<file path="config.mk">
export PLATFORM = asap7
export DESIGN_NAME = uart_rx_mailbox
export DESIGN_NICKNAME = d
export VERILOG_FILES = /design/src/rtl/uart_mbox_pkg.sv /design/src/rtl/uart_rx_mailbox_fifo.sv /design/src/rtl/uart_rx_mailbox.sv
export SDC_FILE = /design/constraint.sdc
export NUM_CORES = 1
export LEC_CHECK = 0
export ABC_AREA = 1
export BUFFER_PORTS_ARGS = -buffer_cell BUFx2_ASAP7_75t_R
export CORE_ASPECT_RATIO = 0.8
export CORE_MARGIN = 1
export CORE_UTILIZATION = 55
export CORNER = TC
export CTS_BUF_LIST = BUFx4_ASAP7_75t_R
export DETAILED_ROUTE_END_ITERATION = 12
export PLACE_DENSITY = 0.73
export SETUP_SLACK_MARGIN = 50.0
export SYNTH_ARGS = -nofsm -noshare
export SYNTH_HDL_FRONTEND = slang
export SYNTH_HIERARCHICAL = 1
export SYNTH_MINIMUM_KEEP_SIZE = 0
export SYNTH_SLANG_ARGS = --single-unit
</file>
<file path="constraint.sdc">
# times in ps, capacitances in fF
create_clock -name cpu_clk -period 660 [get_ports cpu_clk]
set_input_delay 165 -clock cpu_clk [delete_from_list [all_inputs] [get_ports cpu_clk]]
set_output_delay 165 -clock cpu_clk [all_outputs]
set_load 1 [all_outputs]
</file>
<file path="src/rtl/uart_mbox_pkg.sv">
// Shared constants for the UART receive mailbox: register map,
// STATUS/CTRL bit positions, arrow-key codes and their one-hot directions.
package uart_mbox_pkg;

  localparam logic [1:0] REG_DATA   = 2'd0;
  localparam logic [1:0] REG_STATUS = 2'd1;
  localparam logic [1:0] REG_CTRL   = 2'd2;
  localparam logic [1:0] REG_DIR    = 2'd3;

  localparam int STAT_OVR   = 31;
  localparam int STAT_FULL  = 17;
  localparam int STAT_EMPTY = 16;

  localparam int CTRL_CLR_OVR = 0;
  localparam int CTRL_FLUSH   = 1;

  localparam logic [3:0] DIR_NONE = 4'b0000;
  localparam logic [3:0] DIR_U    = 4'b0001;
  localparam logic [3:0] DIR_D    = 4'b0010;
  localparam logic [3:0] DIR_L    = 4'b0100;
  localparam logic [3:0] DIR_R    = 4'b1000;

  localparam logic [7:0] KEY_U = 8'h55;
  localparam logic [7:0] KEY_D = 8'h44;
  localparam logic [7:0] KEY_L = 8'h4C;
  localparam logic [7:0] KEY_R = 8'h52;

  function automatic logic [3:0] key_to_dir(input logic [7:0] k);
    logic [3:0] d;
    d = DIR_NONE;
    case (k)
      KEY_U:   d = DIR_U;
      KEY_D:   d = DIR_D;
      KEY_L:   d = DIR_L;
      KEY_R:   d = DIR_R;
      default: d = DIR_NONE;
    endcase
    return d;
  endfunction

endpackage

</file>
<file path="src/rtl/uart_rx_mailbox_fifo.sv">
// Circular word FIFO for the receive mailbox: push/pop/flush,
// head word, fill count and full/empty flags.
module mbox_fifo
  import uart_mbox_pkg::*;
#(
  parameter int DATA_W = 8,
  parameter int DEPTH  = 16,
  localparam int PTR_W = $clog2(DEPTH),
  localparam int CNT_W = $clog2(DEPTH) + 1
) (
  input  logic              cpu_clk,
  input  logic              rst,
  input  logic              push,
  input  logic              pop,
  input  logic              flush,
  input  logic [DATA_W-1:0] wdata,
  output logic [DATA_W-1:0] head,
  output logic [CNT_W-1:0]  count,
  output logic              full,
  output logic              empty
);

  logic [DATA_W-1:0] mem [DEPTH];
  logic [PTR_W-1:0]  rd_ptr;
  logic [PTR_W-1:0]  wr_ptr;
  logic              do_pop;
  logic              do_push;

  assign empty = (count == '0);
  assign full  = (count == CNT_W'(DEPTH));
  assign head  = mem[rd_ptr];

  // a full FIFO still takes a push when a pop frees the slot
  assign do_pop  = pop & ~empty & ~flush;
  assign do_push = push & ~flush & (~full | do_pop);

  always_ff @(posedge cpu_clk) begin
    if (do_push) mem[wr_ptr] <= wdata;
  end

  always_ff @(posedge cpu_clk or posedge rst) begin
    if (rst) begin
      rd_ptr <= '0;
      wr_ptr <= '0;
      count  <= '0;
    end else if (flush) begin
      rd_ptr <= '0;
      wr_ptr <= '0;
      count  <= '0;
    end else begin
      if (do_push) wr_ptr <= wr_ptr + 1'b1;
      if (do_pop)  rd_ptr <= rd_ptr + 1'b1;
      unique case ({do_push, do_pop})
        2'b10:   count <= count + 1'b1;
        2'b01:   count <= count - 1'b1;
        default: count <= count;
      endcase
    end
  end

endmodule

</file>
<file path="src/rtl/uart_rx_mailbox.sv">
// UART receive mailbox: FIFO-backed DATA/STATUS/CTRL/DIR registers,
// sticky overrun, threshold irq. Optional arrow-key decode: KEY_DECODE_EN.
module uart_rx_mailbox
  import uart_mbox_pkg::*;
#(
  parameter int DATA_W = 8,
  parameter int DEPTH  = 16,
  parameter int THRESH = 1
) (
  input  logic              cpu_clk,
  input  logic              rst,
  input  logic [DATA_W-1:0] in_data,
  input  logic              in_valid,
  input  logic              sel,
  input  logic              we,
  input  logic [1:0]        addr,
  input  logic [31:0]       wdata,
  output logic [31:0]       rdata,
  output logic              irq,
  output logic [3:0]        dir
);

  localparam int CNT_W = $clog2(DEPTH) + 1;

  logic [DATA_W-1:0] head;
  logic [CNT_W-1:0]  count;
  logic              full;
  logic              empty;
  logic              pop_ok;
  logic              ctrl_wr;
  logic              flush;
  logic              clr_ovr;
  logic              push_ok;
  logic              drop;
  logic              overrun;
  logic              unused_wdata;

  assign unused_wdata = ^wdata[31:2];

  assign pop_ok  = sel & ~we & (addr == REG_DATA) & ~empty;
  assign ctrl_wr = sel & we & (addr == REG_CTRL);
  assign flush   = ctrl_wr & wdata[CTRL_FLUSH];
  assign clr_ovr = ctrl_wr & wdata[CTRL_CLR_OVR];
  assign push_ok = in_valid & ~flush & (~full | pop_ok);
  assign drop    = in_valid & ~flush & full & ~pop_ok;

  mbox_fifo #(
    .DATA_W (DATA_W),
    .DEPTH  (DEPTH)
  ) u_fifo (
    .cpu_clk (cpu_clk),
    .rst     (rst),
    .push    (in_valid),
    .pop     (pop_ok),
    .flush   (flush),
    .wdata   (in_data),
    .head    (head),
    .count   (count),
    .full    (full),
    .empty   (empty)
  );

  // a drop in the same cycle as a clear keeps the flag set
  always_ff @(posedge cpu_clk or posedge rst) begin
    if (rst)          overrun <= 1'b0;
    else if (drop)    overrun <= 1'b1;
    else if (clr_ovr) overrun <= 1'b0;
  end

  assign irq = (count >= CNT_W'(THRESH));

`ifdef KEY_DECODE_EN
  logic [3:0] dir_q;

  always_ff @(posedge cpu_clk or posedge rst) begin
    if (rst)          dir_q <= DIR_NONE;
    else if (push_ok) dir_q <= key_to_dir(in_data[7:0]);
  end

  assign dir = dir_q;
`else
  assign dir = DIR_NONE;
`endif

  always_comb begin
    rdata = '0;
    unique case (1'b1)
      (addr == REG_DATA): begin
        if (!empty) rdata = 32'(head);
      end
      (addr == REG_STATUS): begin
        rdata[STAT_OVR]   = overrun;
        rdata[STAT_FULL]  = full;
        rdata[STAT_EMPTY] = empty;
        rdata[CNT_W-1:0]  = count;
      end
      (addr == REG_DIR): begin
        rdata = {28'b0, dir};
      end
      default: rdata = '0;
    endcase
  end

endmodule

</file>
# == Word level (Yosys, flattened, before mapping) ==
# Memory sizes are Yosys's and may differ from the RTL's.
# Cells that the tools add are included.
# classes
reduce_logical,6
magnitude_cmp,1
n_addsub,4
n_eq_ne,5
bitwise,19
mux,16
# op_table
op,count
$pmux 5 s2,2
$mux 4,4
$and 1x1->1,13
$mux 13,1
$mux 11,1
$add 4x1->4 const B,2
$mux 8,1
$reduce_bool 2->1,3
$add 5x1->5 const B,1
$eq 5x5->1 const B,1
$ge 5x1->1 const B,1
$logic_not 5->1,1
$mux 5,1
$not 1->1,5
$sub 5x1->5 const B,1
$eq 2x1->1 const B,2
$eq 2x2->1 const B,2
$mux 1,4
$pmux 2 s2,1
$reduce_bool 3->1,1
$logic_not 2->1,1
$pmux 1 s2,1
$or 1x1->1,1
# word_totals
reg_bits,14
input_bits,47
memories,1
ramBits,128
output_inout_bits,37
wordCells,56
# mem_list
name,words,word_bits,read_ports,rd_clocked_by_memory_dff,wr,line,source
u_fifo.mem,16,8,1,0,1,uart_rx_mailbox_fifo.sv:23,logic [DATA_W-1:0] mem [DEPTH];

# == Depth between registers and ports, before layout ==
# logic_depth
depth_word,11
ltp_mapped,17
mapped_depth_nobuf,17

# == By module ==
# The synthesis kept the hierarchy.
# modules_own_cells
module,seq_area_each_um2,area_each_um2,instances,cells_each
mbox_fifo,42.253,117.806,1,996
uart_rx_mailbox,0.379,6.022,1,66

# == Least setup slack after synthesis ==
# OpenSTA, ideal clock, no wires.
# synth_path
path_type,input-to-reg
from,input port addr[0]
to,register u_fifo.count[3]
arrival_time_ps,507.2
setup_time_ps,28.5
path_slack_ps,124.3
t_required_ps,631.5
path_buffers,1
cell_stages,15
path_cell_list,BUFx6f NOR2x2 NAND2x2 NOR2x1 INVx1 NOR2x1 INVx1 AOI21x1 NAND2x1 FAx1 INVx1 FAx1 XNOR2x2 XOR2x2 OAI21x1
# synth_via
elab_chain_cells,10
elab_cells_between_ends,17
cone_classes,3 x eq/ne; 2 x mux; 10 x bitwise; 2 x reduce/logical
# synth_rtl
item,line,source
"start, declared",uart_rx_mailbox.sv:16,"input logic [1:0] addr,"
$logic_not 2->1 *,uart_rx_mailbox.sv:40,assign pop_ok = sel & ~we & (addr == REG_DATA) & ~empty;
$and 1x1->1 * (2 in a row),uart_rx_mailbox.sv:40,
via pop_ok,uart_rx_mailbox.sv:29,logic pop_ok;
$and 1x1->1 * (2 in a row),uart_rx_mailbox_fifo.sv:34,assign do_pop = pop & ~empty & ~flush;
$or 1x1->1,uart_rx_mailbox_fifo.sv:35,assign do_push = push & ~flush & (~full | do_pop);
$and 1x1->1,uart_rx_mailbox_fifo.sv:35,
$eq 2x1->1 / $eq 2x2->1 (equally long branches),uart_rx_mailbox_fifo.sv:53,"unique case ({do_push, do_pop})"
$pmux 5 s2,uart_rx_mailbox_fifo.sv:53,
$mux 5,uart_rx_mailbox_fifo.sv:46,end else if (flush) begin
"end signal, assigned",uart_rx_mailbox_fifo.sv:54,2'b10: count <= count + 1'b1;
"end signal, assigned",uart_rx_mailbox_fifo.sv:55,2'b01: count <= count - 1'b1;
"end signal, assigned",uart_rx_mailbox_fifo.sv:56,default: count <= count;
"end, declared",uart_rx_mailbox_fifo.sv:18,"output logic [CNT_W-1:0] count,"
# Mark *: on every way through the listed nets, which the timed path passes. The rest lies on a longest branch.
# A chain may end at the register's enable or synchronous reset.

# == Worst setup path after layout ==
# layout_path
from,register u_fifo.rd_ptr[1]
to,output port rdata[7]
# layout_via
elab_chain_cells,3
# layout_rtl
item,line,source
"start, declared",uart_rx_mailbox_fifo.sv:24,logic [PTR_W-1:0] rd_ptr;
"start signal, assigned",uart_rx_mailbox_fifo.sv:52,if (do_pop) rd_ptr <= rd_ptr + 1'b1;
$mem_v2 16x8,-,
via head[7],uart_rx_mailbox.sv:25,logic [DATA_W-1:0] head;
$mux 8,uart_rx_mailbox.sv:89,if (!empty) rdata = 32'(head);
$mux 11,uart_rx_mailbox.sv:87,unique case (1'b1)
"end, declared",uart_rx_mailbox.sv:18,"output logic [31:0] rdata,"
# The timed path passes the listed nets, and every way through them passes these cells.

==> summary.md <==
| Metric | Value |
|---|---|
| FMAX | 1710 MHz |
| Syn. warnings | 33 |
| Non-filler cells, final | 1,183 |
| Worst Setup Path Type | flip-flop to primary output |
| Hold Path Class | flip-flop to flip-flop |
| Chip Height | 15.4 µm |
| DR vias/cell | 6.90 |
| Max-slew headroom | 29.5% |
| CTS tree | built |
| Initial Util | 55.9% |
| CP Capture Type | primary output |
| Max-cap violations | 0 |
| CTS clk-pin slew, worst paths | 26 ps |
| Crit. Startpoint | u_fifo/rd_ptr[1] |
| Area contributors post-synth | DFFHQNx1 30%, NOR2x1 19%, AOI21x1 13% |
| Critical path peak fanout | 35 |
| Synth Flop Type | DFFHQNx1 |
| Min cycle time layout | 584 ps |
| PwrDens | 11,400 nW/µm² |
| Lkg Pwr | 95.0 nW |
| Clock sink count | 142 |
| Antenna-violating nets left | 0 |
| Worst EP required | 495 ps |
| Setup TNS | 0 ps |
| Flops & latches, synth | 142 |
| CTS max path bufs | 2 |
| Placed insts | 1,151 |
| Global route overflow | 0 |
| Peak VDD IR | 0.00322 V |
| Hold bufs inserted after CTS | 0 |
| Post-Route Utilization | 57.9% |
| Post-synth top area share | 30.1% |
| Finish-stage setup viols | 0 |
| DRC violation count after routing | 0 |
| Final net count | 1,121 |
| Synth Instances | 1,062 |
| Routed wl M3 | 1110 µm |
| DR vias | 8,168 |
| Crit Reg-Reg Startpoint | u_fifo/count[2] |
| FF-to-FF End | u_fifo/count[3] |
| M2 wire length | 1020 µm |
| Reg-to-reg slack, setup | 126 ps |
| Hold Fails Final Rpt | 0 |
| H-tree depth | 4 |
| Sequential fraction of the synthesis area | 34.4% |
| Min Hold Slack | 65.1 ps |
| Part of the cycle the worst path needs | 88.4% |
| Die W | 18.8 µm |
| Ant. Diodes | 0 |
| CP arrival | 419 ps |
| Port bufs | 28 |
| Worst Skew | 6.55 ps |
| Post-Syn Area per Cell | 0.117 µm² |
| Status | completed |
| Share of layout cells above drive strength 1 | 15.0% |
| Leading area contributor after synthesis | DFFHQNx1 |
| Largest net degree at the start of global routing | 37 |
| DR pass1 iterations | 4 |
| CP endpoint | rdata[7] |
| M4 Routed Length | 240 µm |
| Vias in the first global route | 7,481 |
| Area grow syn2layout | 3.58% |
| Initial DRC count | 113 |
| Syn Std Cell Area | 124 µm² |
| CORE AREA | 221 µm² |
| Total GRT Usage | 10.3% |
| Site Rows | 49 |
| Avg WL per Cell | 2.03 µm |
| IO Count | 84 |
| Root buffer cell | BUFx4 |
| Netlist cell types | 35 |
| Slew Viols, Final | 0 |
| Final HPWL DP | 1630 µm |
| Cts bufs inserted | 17 |
| Total Wirelength | 2400 µm |
| First-pass GRT wire length | 3750 µm |
| Area of the die | 290 µm² |
| RD Place Congestion | 0.583 |
| RSZ-0062 raised after global routing | no |
| Worst-Margin Slew | 226 ps |
| Worst-Skew Late Latency | 77 ps |
| CP Launch Type | flip-flop |
| Synth async-reset ratio | 9.86% |
| R2R depth | 17 |
through the flow:
stage | worst slack [ps] | power (mW) | cell area [µm²]
floorplan | 124 | 1.24 | 125
global placement | 83.9 | 1.31 | 125
detailed placement | 80.6 | 1.32 | 125
CTS | 52.7 | 1.47 | 128
global route | 54.9 | 1.52 | 128
finish | 76.4 | 1.47 | 128
area by class of cell:
cell class / instances / area, µm²
tap: 98 / 2.86
inverter: 151 / 6.82
multi-input combinational: 675 / 67.4
fill: 1228 / 93.2
sequential: 142 / 42.6
tie: 39 / 1.71
timing repair buffer: 46 / 3.85
clock buffer: 23 / 2.35
clock inverter: 9 / 0.598
metal layers:
metal  vias to the layer above  share of wire (%)  GRT usage (%)
M3                         456                 46           19.2
M2                        4388                 42           26.1
M6                           0                  0              0
M1                        3287                  -              -
M4                          37                 10           3.16
M5                           0                1.3           1.84
M7                           -                  0              0
worst min path at each step:
stage,startpoint,end,depth (start not counted)
final,u_fifo/mem[2][0],u_fifo/mem[2][0],3
after global routing,u_fifo/mem[0][0],u_fifo/mem[0][0],3
after CTS,u_fifo/mem[8][1],u_fifo/mem[8][1],3
after detailed placement,u_fifo/mem[9][0],u_fifo/mem[9][0],3
after global placement,u_fifo/mem[1][5],u_fifo/mem[1][5],3
after floorplan,u_fifo/mem[3][7],u_fifo/mem[3][7],3
registers in the layout, summed over array words and instances, names as in the netlist:
| register | count |
|---|---|
| u_fifo/mem | 128 |
| u_fifo/count | 5 |
| u_fifo/rd_ptr | 4 |
| u_fifo/wr_ptr | 4 |
| overrun | 1 |
synthesized netlist by cell type (all sizes together), types with 9 or more instances:
library cell,count
NOR2,269
INV,151
AOI21,137
DFFHQN,128
BUF,91
AO21,89
NAND2,40
OR3,31
OA21,30
AND3,25
OAI21,25
DFFASRHQN,14
AND2,9
critical path, cell delays in order (launching register included):
cell and delay (ps):
DFFASRHQNx1 63, BUFx6f 36, INVx1 20, BUFx3 53, OR3x1 30, OA21x2 21, AND3x1 25, OAI21x1 17
NAND2x1 25, AND3x1 26, BUFx2 19
kinds of logic (layout without fill, tap and decap cells):
logic type | count (synthesis) | after routing | synth area share (%)
adders and majority gates | 2 | 2 | 0.330
DFF | 142 | 142 | 34.4
buffers and inverters | 242 | 229 | 11.0
other | 3 | 39 | 0.106
xor gates and xnor gates | 5 | 5 | 0.648
AOI/OAI and AO/OA | 287 | 287 | 24.8
and+or+nand+nor | 381 | 381 | 28.7
cell usage in the layout, fill, tap and decap left out, types with 5 or more instances in the layout:
cell type / instances
OA21x2: 30
AND3x1: 20
AOI21x1: 137
OR3x1: 31
BUFx3: 15
TIEHIx1: 14
TIELOx1: 25
OAI21x1: 25
AO21x2: 5
DFFHQNx1: 128
AO21x1: 84
NOR2x1: 267
INVx1: 145
INVx2: 10
BUFx2: 28
BUFx4: 23
NAND2x2: 18
NAND2x1: 22
DFFASRHQNx1: 14
AND2x2: 9
repair_timing:
item	in CTS	in global routing
resized for setup	0	2
setup buffers	0	0
endpoints found under the setup margin	0	8
power by group:
group	switching [mW]	internal, mW
clock network	0.0923	0.0660
logic	0.456	0.302
registers	0.0667	0.482
Power figures use the tool's default switching activity.
